<file path="config.mk">
export PLATFORM = asap7
export DESIGN_NAME = fifo_write_arbiter
export DESIGN_NICKNAME = d
export VERILOG_FILES = /design/src/rtl/fifo_write_arbiter.sv
export SDC_FILE = /design/constraint.sdc
export NUM_CORES = 1
export LEC_CHECK = 0
export BUFFER_PORTS_ARGS = -buffer_cell BUFx2_ASAP7_75t_R
export CAP_MARGIN = 20
export CORE_MARGIN = 1
export CORE_UTILIZATION = 52
export CORNER = BC
export CTS_CLUSTER_DIAMETER = 15
export DETAILED_ROUTE_END_ITERATION = 10
export GPL_TIMING_DRIVEN = 0
export PLACE_DENSITY = 0.89
export SYNTH_ARGS = -nofsm -noshare
export SYNTH_HDL_FRONTEND = slang
export SYNTH_SLANG_ARGS = --single-unit
</file>
<file path="constraint.sdc">
# times in ps, capacitances in fF
create_clock -name i_write_clk -period 340 [get_ports i_write_clk]
set_input_delay 34 -clock i_write_clk [delete_from_list [all_inputs] [get_ports i_write_clk]]
set_output_delay 34 -clock i_write_clk [all_outputs]
set_load 5 [all_outputs]
</file>
<file path="src/rtl/fifo_write_arbiter.sv">
// rtl/fifo_write_arbiter.sv - round-robin burst arbiter for the async FIFO write port
// Optional stall counter enabled by defining FIFO_ARB_STALL_CNT_EN.
module fifo_write_arbiter #(
    parameter int NUM_REQ    = 4,
    parameter int DATA_WIDTH = 8,
    parameter int BURST_MAX  = 4
) (
    input  logic                          i_write_clk,
    input  logic                          i_reset,
    input  logic [NUM_REQ-1:0]            i_req,
    input  logic [NUM_REQ*DATA_WIDTH-1:0] i_req_data,
    output logic [NUM_REQ-1:0]            o_ack,
    output logic [NUM_REQ-1:0]            o_grant,
    input  logic                          i_write_full,
    output logic                          o_wr_en,
    output logic [DATA_WIDTH-1:0]         o_wr_data,
    output logic [15:0]                   o_stall_count
);

    localparam int IW = (NUM_REQ > 1) ? $clog2(NUM_REQ) : 1;

    typedef enum logic {S_IDLE, S_BUSY} state_t;

    state_t              r_state;
    logic [NUM_REQ-1:0]  r_grant;
    logic [IW-1:0]       r_gidx;
    logic [IW-1:0]       r_rr_ptr;
    logic [3:0]          r_beat_cnt;

    logic [NUM_REQ-1:0]    w_ack;
    logic                  w_wr_en;
    logic [DATA_WIDTH-1:0] w_wr_data;
    logic                  w_granted_req;
    logic                  w_release;
    logic [IW-1:0]         w_next_ptr;
    logic [IW-1:0]         w_arb_ptr;
    logic [IW-1:0]         w_pick_idx;

    // First asserted request at or after ptr, wrapping past NUM_REQ-1.
    function automatic logic [IW-1:0] f_pick(input logic [NUM_REQ-1:0] r, input logic [IW-1:0] ptr);
        logic [IW-1:0] sel;
        logic          found;
        int            j;
        sel   = '0;
        found = 1'b0;
        for (int k = 0; k < NUM_REQ; k++) begin
            j = int'(ptr) + k;
            if (j >= NUM_REQ) j = j - NUM_REQ;
            if (!found && r[IW'(j)]) begin
                sel   = IW'(j);
                found = 1'b1;
            end
        end
        return sel;
    endfunction

    assign w_ack         = r_grant & i_req & {NUM_REQ{~i_write_full}};
    assign w_wr_en       = |w_ack;
    assign w_granted_req = i_req[r_gidx];
    assign w_release     = ~w_granted_req | (w_wr_en & (r_beat_cnt == 4'(BURST_MAX - 1)));
    assign w_next_ptr    = (r_gidx == IW'(NUM_REQ - 1)) ? '0 : r_gidx + IW'(1);
    // A releasing grant re-arbitrates from the advanced pointer so the holder ranks last.
    assign w_arb_ptr     = (r_state == S_BUSY) ? w_next_ptr : r_rr_ptr;
    assign w_pick_idx    = f_pick(i_req, w_arb_ptr);

    always_comb begin
        w_wr_data = '0;
        for (int i = 0; i < NUM_REQ; i++) begin
            if (w_ack[i]) w_wr_data = i_req_data[i*DATA_WIDTH +: DATA_WIDTH];
        end
    end

    always_ff @(posedge i_write_clk or posedge i_reset) begin
        if (i_reset) begin
            r_state    <= S_IDLE;
            r_grant    <= '0;
            r_gidx     <= '0;
            r_rr_ptr   <= '0;
            r_beat_cnt <= '0;
        end else begin
            case (r_state)
                S_IDLE: begin
                    if (|i_req) begin
                        r_state    <= S_BUSY;
                        r_gidx     <= w_pick_idx;
                        r_grant    <= NUM_REQ'(1) << w_pick_idx;
                        r_beat_cnt <= '0;
                    end
                end
                S_BUSY: begin
                    if (w_release) begin
                        r_rr_ptr   <= w_next_ptr;
                        r_beat_cnt <= '0;
                        if (|i_req) begin
                            r_gidx  <= w_pick_idx;
                            r_grant <= NUM_REQ'(1) << w_pick_idx;
                        end else begin
                            r_state <= S_IDLE;
                            r_grant <= '0;
                        end
                    end else if (w_wr_en) begin
                        r_beat_cnt <= r_beat_cnt + 4'd1;
                    end
                end
                default: begin
                    r_state <= S_IDLE;
                    r_grant <= '0;
                end
            endcase
        end
    end

`ifdef FIFO_ARB_STALL_CNT_EN
    logic [15:0] r_stall_count;

    always_ff @(posedge i_write_clk or posedge i_reset) begin
        if (i_reset) begin
            r_stall_count <= '0;
        end else if (r_state == S_BUSY && i_write_full && w_granted_req && r_stall_count != 16'hFFFF) begin
            r_stall_count <= r_stall_count + 16'd1;
        end
    end

    assign o_stall_count = r_stall_count;
`else
    assign o_stall_count = 16'h0000;
`endif

    assign o_ack     = w_ack;
    assign o_grant   = r_grant;
    assign o_wr_en   = w_wr_en;
    assign o_wr_data = w_wr_data;

endmodule

</file>
==> flow_metrics.env, run 1 <==
export IMPL_setup_viol_count_final=0
export IMPL_ff2ff_setup_slack_ps=127
export IMPL_slowest_delay_ps=51
export IMPL_post_route_min_period_ps=252.4
export IMPL_cts_resized=0
export IMPL_cts_setup_buffers=0
export IMPL_avgRoutedWirePerCell_um=1.567
export IMPL_grt_pass1_vias=1642
export IMPL_synthTopCellsByCount="BUFx2, INVx1, AO21x1"
export IMPL_hold_buffers=0
export IMPL_rsz0062_at_grt="no"
export IMPL_vias=1797
export IMPL_syn_cell_area_um2=18.93
export IMPL_numCtsBuffers=3
export IMPL_powerDensity_mw_per_mm2=17690
export IMPL_slowest_stage="DFFASRHQNx1"
export IMPL_tightest_slew_ps=78.83
export IMPL_multi_input_area_um2=10.99
export IMPL_hold_viol=0
export IMPL_ys_seq_area_frac=0.2604
export IMPL_grt_max_degree=14
export IMPL_cts_sinks=13
export IMPL_drtIter0Drc=31
export IMPL_relSlewSlack=0.7536
export IMPL_htree_levels=1
export IMPL_startpoint_type="flop"
export IMPL_die_y_um=8.032
export IMPL_hpwl_um=386.1
export IMPL_synth_top_area_frac=0.2604
export IMPL_clockBufferDepth=2
export IMPL_timing_rr_end="o_grant[2]"
export IMPL_crit_path_frequent_cell="BUFx2"
export IMPL_dpl_worst_slack_ps=108.5
export IMPL_die_width_um=8.032
export IMPL_path_class="flop to output port"
export IMPL_drt_first_pass_iters=2
export IMPL_drv_cap=0
export IMPL_synth_top_cells_by_area="DFFASRHQNx1, AO21x1, BUFx2, AO221x1, OA211x2"
export IMPL_drive_above_1_share=0.4453
export IMPL_status="finished, final reports clean"
export IMPL_grt_use_total=0.08789
export IMPL_port_buffers=53
export IMPL_ff_latch_area_um2=4.928
export IMPL_area_delta_synth_final_pct=34.98
export IMPL_fmax_mhz=3962
export IMPL_peakVddDrop_mv=5.737
export IMPL_ctsRootBufferMaster="BUFx2"
export IMPL_crit_chain="OR3x1 > BUFx2 > INVx3 > AO221x1 > OA211x2 > AO21x1 > BUFx2"
export IMPL_required_ps=306
export IMPL_setup_tns_ps=0
export IMPL_rows=22
export IMPL_power_total_uw=451.8
export IMPL_ys_async_sr_fraction=1.000
export IMPL_routed_wl_um=456
export IMPL_yosysTopAreaCell="DFFASRHQNx1"
export IMPL_clk_latency_ps=31
export IMPL_crit_buf_inv=3
export IMPL_avgSynthCellArea_um2=0.1161
export IMPL_cp_arrival_ps=218
export IMPL_grt_ovfl_total=0
export IMPL_synth_main_ff_cell="DFFASRHQNx1"
export IMPL_nNetsFinal=287
export IMPL_antenna_cells=0
export IMPL_syn_inst=163
export IMPL_via_per_inst=6.175
export IMPL_end_kind="output port"
export IMPL_drv_slew=0
export IMPL_ff2ff_path_depth=6
export IMPL_core_area_um2=35.60
export IMPL_ys_ff_latch=13
export IMPL_io_pins=72
export IMPL_die_area_um2=64.51
export IMPL_drtAntennaViolNets=0
export IMPL_yosysWarnings=1
export IMPL_grt_first_pass_wirelength_um=741
export IMPL_drc=0
export IMPL_critPathMaxFanout=9
export IMPL_crit_family="compound AO/OA/AOI/OAI gates"
export IMPL_worstReg2RegStart="r_rr_ptr[1]"
export IMPL_clk_pin_slew_ps=17
export IMPL_n_fill_cell=244
export IMPL_fin_ws_ps=87.61
export IMPL_synth_distinct_cells=33
export IMPL_p_leak_uw=0.01413
export IMPL_fin_worst_skew_ps=1.866
export IMPL_gp_congestion=0.5232
export IMPL_cts_tree="done"
export IMPL_start_util=0.5315
export IMPL_worstHoldPathType="input port to async pin"
export IMPL_min_period_over_period=0.7423
flip-flops by register name, summed over array words and instances, names as in the netlist:
register    count
r_gidx          2
r_beat_cnt      4
r_rr_ptr        2
o_grant         4
r_state         1
where the power goes:
part	switching (uW)	leakage (uW)	internal [uW]
Combinational	169	0.0125	144
Clock	18.3	0.000174	15.6
Sequential	24.9	0.00145	80.7
area by class of cell:
class,count,area share
clock buffers,4,0.01142
repair buffers,53,0.1513
well taps,44,0.05023
tie cells,29,0.04966
multi-input cells,103,0.4304
flip-flops and latches,13,0.1929
inverters,23,0.04452
plain buffers,22,0.06963
per-layer routing:
layer / vias to the layer above / share of wire / global-route usage / wire [um]
M1: 705 / - / - / -
M2: 919 / 0.39 / 0.2167 / 180
M3: 138 / 0.45 / 0.1618 / 204
M4: 35 / 0.12 / 0.02706 / 54
M5: 0 / 0.037 / 0.02578 / 17
M6: 0 / 0 / 0 / 0
M7: - / 0 / 0 / 0
how the worst max path moves through the flow:
stage	cells past startpoint	from	to
after floorplan	6	o_grant[1]	o_wr_data[0]
after global placement	9	i_req[2]	o_wr_data[0]
after detailed placement	9	i_req[2]	o_wr_data[2]
after CTS	7	o_grant[2]	o_wr_data[2]
after global routing	7	o_grant[2]	o_wr_data[2]
final	7	o_grant[2]	o_wr_data[2]
metrics by stage:
stage	cell area, um^2	hold slack (ps)	cells	util
final	25.54	17.50	291	0.7174
after global routing	25.54	19.70	291	0.7174
after CTS	25.54	18.84	291	0.7174
after detailed placement	25.25	40.59	287	0.7093
after global placement	25.25	40.22	287	0.7093
after floorplan	20.11	36.55	190	-
kinds of logic after synthesis:
group	share of synthesized area
other cells	0.004622
buf+inv	0.1541
flops	0.2604
compound gates	0.3359
simple gates	0.2273
xor+xnor	0.01772
cells in the final DEF, fill, tap and decap left out:
master and count:
OA31x2 1, BUFx2 75, OR3x1 6, AND3x4 1, INVx4 1, AOI21x1 3
XOR2x1 1, NOR2x1 10, AO21x1 16, OR5x1 1, OR4x1 4, OR2x2 1
TIEHIx1 13, TIELOx1 16, INVx2 2, AND3x1 9, XNOR2x2 1, OA211x2 10
AO32x1 2, AO31x2 1, NAND2x1 6, AOI22x1 2, OA21x2 8, BUFx3 2
AO221x1 8, INVx1 18, AND4x1 5, BUFx6f 2, OAI21x1 3, DFFASRHQNx1 13
AND2x2 3, INVx3 2, AO22x1 1
Note: power is estimated with default switching activity, not from simulation.
==> inputs of run 2 (changes only) <==
Settings changed: CORE_UTILIZATION 52 to 43, PLACE_DENSITY 0.89 to 0.79.
Clock period 340 ps to 209 ps, I/O delays scaled along.
==> flow_metrics.env, run 2 (same netlist as run 1, synthesis figures left out) <==
export IMPL_p_leak_uw=0.01532
export IMPL_clk_latency_ps=30
export IMPL_cts_sinks=13
export IMPL_antenna_cells=0
export IMPL_die_y_um=8.634
export IMPL_routed_wl_um=468
export IMPL_failed_checks="setup timing"
export IMPL_grt_max_degree=14
export IMPL_status="finished with violations"
export IMPL_die_width_um=8.634
export IMPL_n_fill_cell=266
export IMPL_ff2ff_setup_slack_ps=6
export IMPL_clk_pin_slew_ps=17
export IMPL_end_kind="output port"
export IMPL_peakVddDrop_mv=4.576
export IMPL_fmax_mhz=4610
export IMPL_numCtsBuffers=3
export IMPL_core_area_um2=42.69
export IMPL_cp_arrival_ps=196
export IMPL_tightest_slew_ps=81.36
export IMPL_fin_worst_skew_ps=1.857
export IMPL_relSlewSlack=0.7458
export IMPL_use_m4=0.01851
export IMPL_avgRoutedWirePerCell_um=1.545
export IMPL_htree_levels=1
export IMPL_clockBufferDepth=2
export IMPL_slowest_stage="DFFASRHQNx1"
export IMPL_ctsRootBufferMaster="BUFx2"
export IMPL_rsz0062_at_grt="yes"
export IMPL_worstHoldPathType="input port to async pin"
export IMPL_hold_viol=0
export IMPL_layout_common_cells="BUFx2, BUFx3, INVx1"
export IMPL_final_util=0.6230
export IMPL_drv_slew=0
export IMPL_grt_pass1_vias=1617
export IMPL_area_delta_synth_final_pct=40.52
export IMPL_layout_commonest_cell="BUFx2"
export IMPL_drt_first_pass_iters=2
export IMPL_grt_use_total=0.07558
export IMPL_drv_cap=0
export IMPL_rows=24
export IMPL_drtAntennaViolNets=0
export IMPL_grt_busiest_layer="M2"
export IMPL_drive_above_1_share=0.4706
export IMPL_port_buffers=53
export IMPL_power_total_uw=771.4
export IMPL_powerDensity_mw_per_mm2=29010
export IMPL_drtIter0Drc=26
export IMPL_grt_first_pass_wirelength_um=731
export IMPL_min_period_over_period=1.038
export IMPL_grt_use_m2=0.1917
export IMPL_critPathMaxFanout=8
export IMPL_io_pins=72
export IMPL_slowest_delay_ps=44
export IMPL_timing_rr_end="o_grant[2]"
export IMPL_crit_chain="INVx2 > AND3x1 > OA21x2 > AO221x1 > OA211x2 > AO21x1 > BUFx3"
export IMPL_required_ps=188
export IMPL_fin_ws_ps=-7.909
export IMPL_startpoint="o_grant[0]"
export IMPL_vias=1796
export IMPL_setup_viol_count_final=8
export IMPL_die_area_um2=74.55
export IMPL_gp_congestion=0.5147
export IMPL_path_class="flop to output port"
export IMPL_cts_tree="done"
export IMPL_cp_endpoint="o_wr_data[0]"
export IMPL_start_util=0.4433
export IMPL_grt_util_m3=0.1300
export IMPL_drc=0
export IMPL_grt_ovfl_total=0
export IMPL_hpwl_um=381.5
export IMPL_worstReg2RegStart="r_gidx[0]"
export IMPL_nNetsFinal=295
export IMPL_post_route_min_period_ps=216.9
export IMPL_startpoint_type="flop"
export IMPL_via_per_inst=5.927
export IMPL_ff2ff_path_depth=6
export IMPL_whs_ps=6.203
run 2: changes by cell type in the layout (fill, tap and decap cells not counted), sizes merged:
cell,delta
BUF,+8
run 2: final cells by class:
cell class | count | area, um^2 | area share
clock buffer | 4 | 0.2916 | 0.01096
sequential | 13 | 4.928 | 0.1853
multi-input combinational | 103 | 11.01 | 0.4139
tap | 48 | 1.400 | 0.05263
timing repair buffer | 62 | 4.768 | 0.1793
tie | 29 | 1.268 | 0.04770
inverter | 23 | 1.152 | 0.04331
buffer | 21 | 1.779 | 0.06689
run 2: timing repair:
item,4_1_cts,5_1_grt
endpoints found under the setup margin,11,11
resized for setup,12,0
pin swaps,17,4
hold buffers,0,0
setup buffers,5,4
run 2: critical path: cells and delay by family (launching register included):
family	cells	cell delay, ps
AO/OA/AOI/OAI	4	84
flip-flops	1	44
buffers and inverters	2	24
AND/OR/NAND/NOR	1	13
run 2: how the worst min path moves through the flow:
stage / to / startpoint / slack [ps]
floorplan: o_grant[0] / i_reset / 23
global placement: o_grant[3] / o_grant[3] / 40
detailed placement: o_grant[3] / o_grant[3] / 40
CTS: r_state / i_reset / 6
global route: r_state / i_reset / 6
finish: r_gidx[1] / i_reset / 6
run 2: where the power goes:
| part | total [uW] | internal (uW) | switching, uW |
|---|---|---|---|
| Sequential | 167 | 131 | 35.5 |
| Clock | 55.3 | 25.4 | 29.8 |
| Combinational | 549 | 264 | 286 |
| Total | 771 | 420 | 351 |
run 2: through the flow:
stage / instances / setup WS (ps) / cell area (um^2) / TNS, ps
3_3_place_gp: 291 / 0.3362 / 25.37 / 0
3_5_place_dp: 291 / -0.2384 / 25.37 / -0.2384
6_report: 303 / -7.909 / 26.59 / -56.43
2_1_floorplan: 190 / 8.089 / 20.11 / 0
4_1_cts: 299 / -7.549 / 26.24 / -53.15
5_1_grt: 303 / -12.84 / 26.59 / -96.18
run 2: metal layers:
layer  up-vias  wire length [um]
M7           -                 0
M6           0                 0
M1         722                 -
M4          28                50
M5           0                21
M2         914               196
M3         132               200
==> inputs of run 3 (changes only) <==
Settings changed: CORE_UTILIZATION 43 to 30, PLACE_DENSITY 0.79 to 0.59, TNS_END_PERCENT set to 100.
==> flow_metrics.env, run 3 (same netlist as run 1, synthesis figures left out) <==
export IMPL_layout_common_cells="BUFx2, BUFx3, INVx1"
export IMPL_routed_wl_um=482
export IMPL_clk_pin_slew_ps=17
export IMPL_grt_first_pass_wirelength_um=764
export IMPL_die_width_um=9.942
export IMPL_setup_viol_count_final=8
export IMPL_via_per_inst=5.778
export IMPL_ff2ff_path_depth=6
export IMPL_use_m4=0.01447
export IMPL_grt_busiest_layer="M2"
export IMPL_vias=1797
export IMPL_worstHoldPathType="input port to async pin"
export IMPL_timing_rr_end="o_grant[3]"
export IMPL_hpwl_um=395.4
export IMPL_clk_latency_ps=30
export IMPL_htree_levels=1
export IMPL_cts_sinks=13
export IMPL_drt_first_pass_iters=4
export IMPL_final_area_um2=26.71
export IMPL_fmax_mhz=4634
export IMPL_grt_util_m3=0.1057
export IMPL_critPathMaxFanout=8
export IMPL_failed_checks="setup timing"
export IMPL_drtAntennaViolNets=0
export IMPL_crit_chain="INVx2 > AND3x1 > OA21x2 > AO221x1 > OA211x2 > AO21x1 > BUFx3"
export IMPL_post_route_min_period_ps=215.8
export IMPL_grt_use_total=0.05843
export IMPL_layout_commonest_cell="BUFx2"
export IMPL_die_y_um=9.942
export IMPL_p_leak_uw=0.01512
export IMPL_drtIter0Drc=27
export IMPL_min_period_over_period=1.033
export IMPL_rows=29
export IMPL_ff_latch_area_um2=4.928
export IMPL_worstReg2RegStart="r_gidx[0]"
export IMPL_cp_arrival_ps=195
export IMPL_ff2ff_setup_slack_ps=3
export IMPL_start_util=0.3066
export IMPL_switching_share=0.4564
export IMPL_numCtsBuffers=3
export IMPL_core_area_um2=61.73
export IMPL_drv_slew=0
export IMPL_port_buffers=53
export IMPL_grt_use_m2=0.1458
export IMPL_antenna_cells=0
export IMPL_die_area_um2=98.84
export IMPL_end_kind="output port"
export IMPL_drive_above_1_share=0.4664
export IMPL_status="finished with violations"
export IMPL_postPlaceCellArea_um2=25.66
export IMPL_gp_congestion=0.5630
export IMPL_slowest_stage="DFFASRHQNx1"
export IMPL_io_pins=72
export IMPL_nNetsFinal=293
export IMPL_drc=0
export IMPL_cts_tree="done"
export IMPL_clockPowerShare=0.071
export IMPL_p_sw_uw=352.2
export IMPL_drv_cap=0
export IMPL_area_delta_synth_final_pct=41.14
export IMPL_fin_ws_ps=-6.799
export IMPL_tightest_slew_ps=80.22
export IMPL_avgRoutedWirePerCell_um=1.550
export IMPL_grt_max_degree=14
export IMPL_grt_ovfl_total=0
export IMPL_rsz0062_at_grt="yes"
export IMPL_p_seq_frac=0.216
export IMPL_peakVddDrop_mv=4.502
export IMPL_ctsRootBufferMaster="BUFx2"
export IMPL_n_fill_cell=350
export IMPL_slowest_delay_ps=43
export IMPL_startpoint_type="flop"
export IMPL_powerDensity_mw_per_mm2=28890
export IMPL_required_ps=188
export IMPL_power_total_uw=771.7
export IMPL_clockBufferDepth=2
export IMPL_relSlewSlack=0.7493
export IMPL_p_int_uw=419.5
export IMPL_power_frac_comb=0.713
export IMPL_grt_pass1_vias=1630
export IMPL_hold_viol=0
export IMPL_multi_input_area_um2=11.01
export IMPL_path_class="flop to output port"
export IMPL_fin_worst_skew_ps=2.011
## run 3: cell types whose count changed in the layout (fill, tap and decap cells not counted), sizes merged
cell	delta
BUF	-2
## run 3: critical path: cells and delay by family (launching register included)
| family | cells | cell delay (ps) |
|---|---|---|
| AND/OR/NAND/NOR | 1 | 13 |
| buffers and inverters | 2 | 24 |
| AO/OA/AOI/OAI | 4 | 83 |
| flip-flops | 1 | 43 |
## run 3: area by class of cell
| class | instances | share of cell area |
|---|---|---|
| Timing Repair Buffer | 60 | 0.1719 |
| Tap cell | 58 | 0.06332 |
| Multi-Input combinational cell | 103 | 0.4121 |
| Inverter | 23 | 0.04312 |
| Sequential cell | 13 | 0.1845 |
| Buffer | 21 | 0.06659 |
| Clock buffer | 4 | 0.01092 |
| Tie cell | 29 | 0.04749 |
## run 3: stage by stage
| step | hold slack (ps) | setup WS, ps | instances | TNS (ps) | util |
|---|---|---|---|---|---|
| 6_report | 6.458 | -6.799 | 311 | -48.21 | 0.4327 |
| 5_1_grt | 6.054 | -11.63 | 311 | -90.43 | 0.4327 |
| 4_1_cts | 6.659 | -7.362 | 308 | -55.18 | 0.4284 |
| 3_5_place_dp | 40.33 | -1.149 | 301 | -2.591 | 0.4157 |
| 3_3_place_gp | 40.29 | -1.845 | 301 | -4.222 | 0.4157 |
| 2_1_floorplan | 23.45 | 8.089 | 190 | 0 | - |
## run 3: worst max-delay path by stage
stage / to / slack, ps / depth (start not counted) / from
2_1_floorplan: o_wr_data[0] / 8 / 6 / o_grant[1]
3_3_place_gp: r_gidx[1] / -2 / 6 / r_rr_ptr[1]
3_5_place_dp: r_gidx[1] / -1 / 6 / r_rr_ptr[1]
4_1_cts: o_wr_data[0] / -7 / 7 / o_grant[0]
5_1_grt: o_wr_data[4] / -12 / 7 / o_grant[0]
6_report: o_wr_data[0] / -7 / 7 / o_grant[0]
## run 3: per-layer routing
layer  wire length [um]  vias up  part of all wire
M2                  198      922              0.41
M7                    0        -                 0
M6                    0        0                 0
M4                   70       26              0.15
M1                    -      717                 -
M5                   18        0             0.037
M3                  195      132              0.40
## run 3: power groups by stage
stage / logic, uW / registers (uW) / clock network, uW
floorplan: 424 / 169 / 0
global placement: 510 / 174 / 0
detailed placement: 511 / 174 / 0
CTS: 538 / 167 / 57.1
global route: 575 / 168 / 59.4
finish: 550 / 166 / 55.1
## run 3: timing repair
item | 4_1_cts | 5_1_grt
hold buffers | 0 | 0
setup buffers | 4 | 3
setup endpoints to repair | 11 | 11
resized for setup | 12 | 0
pin swaps | 17 | 3
endpoints found under the hold margin | 0 | 0
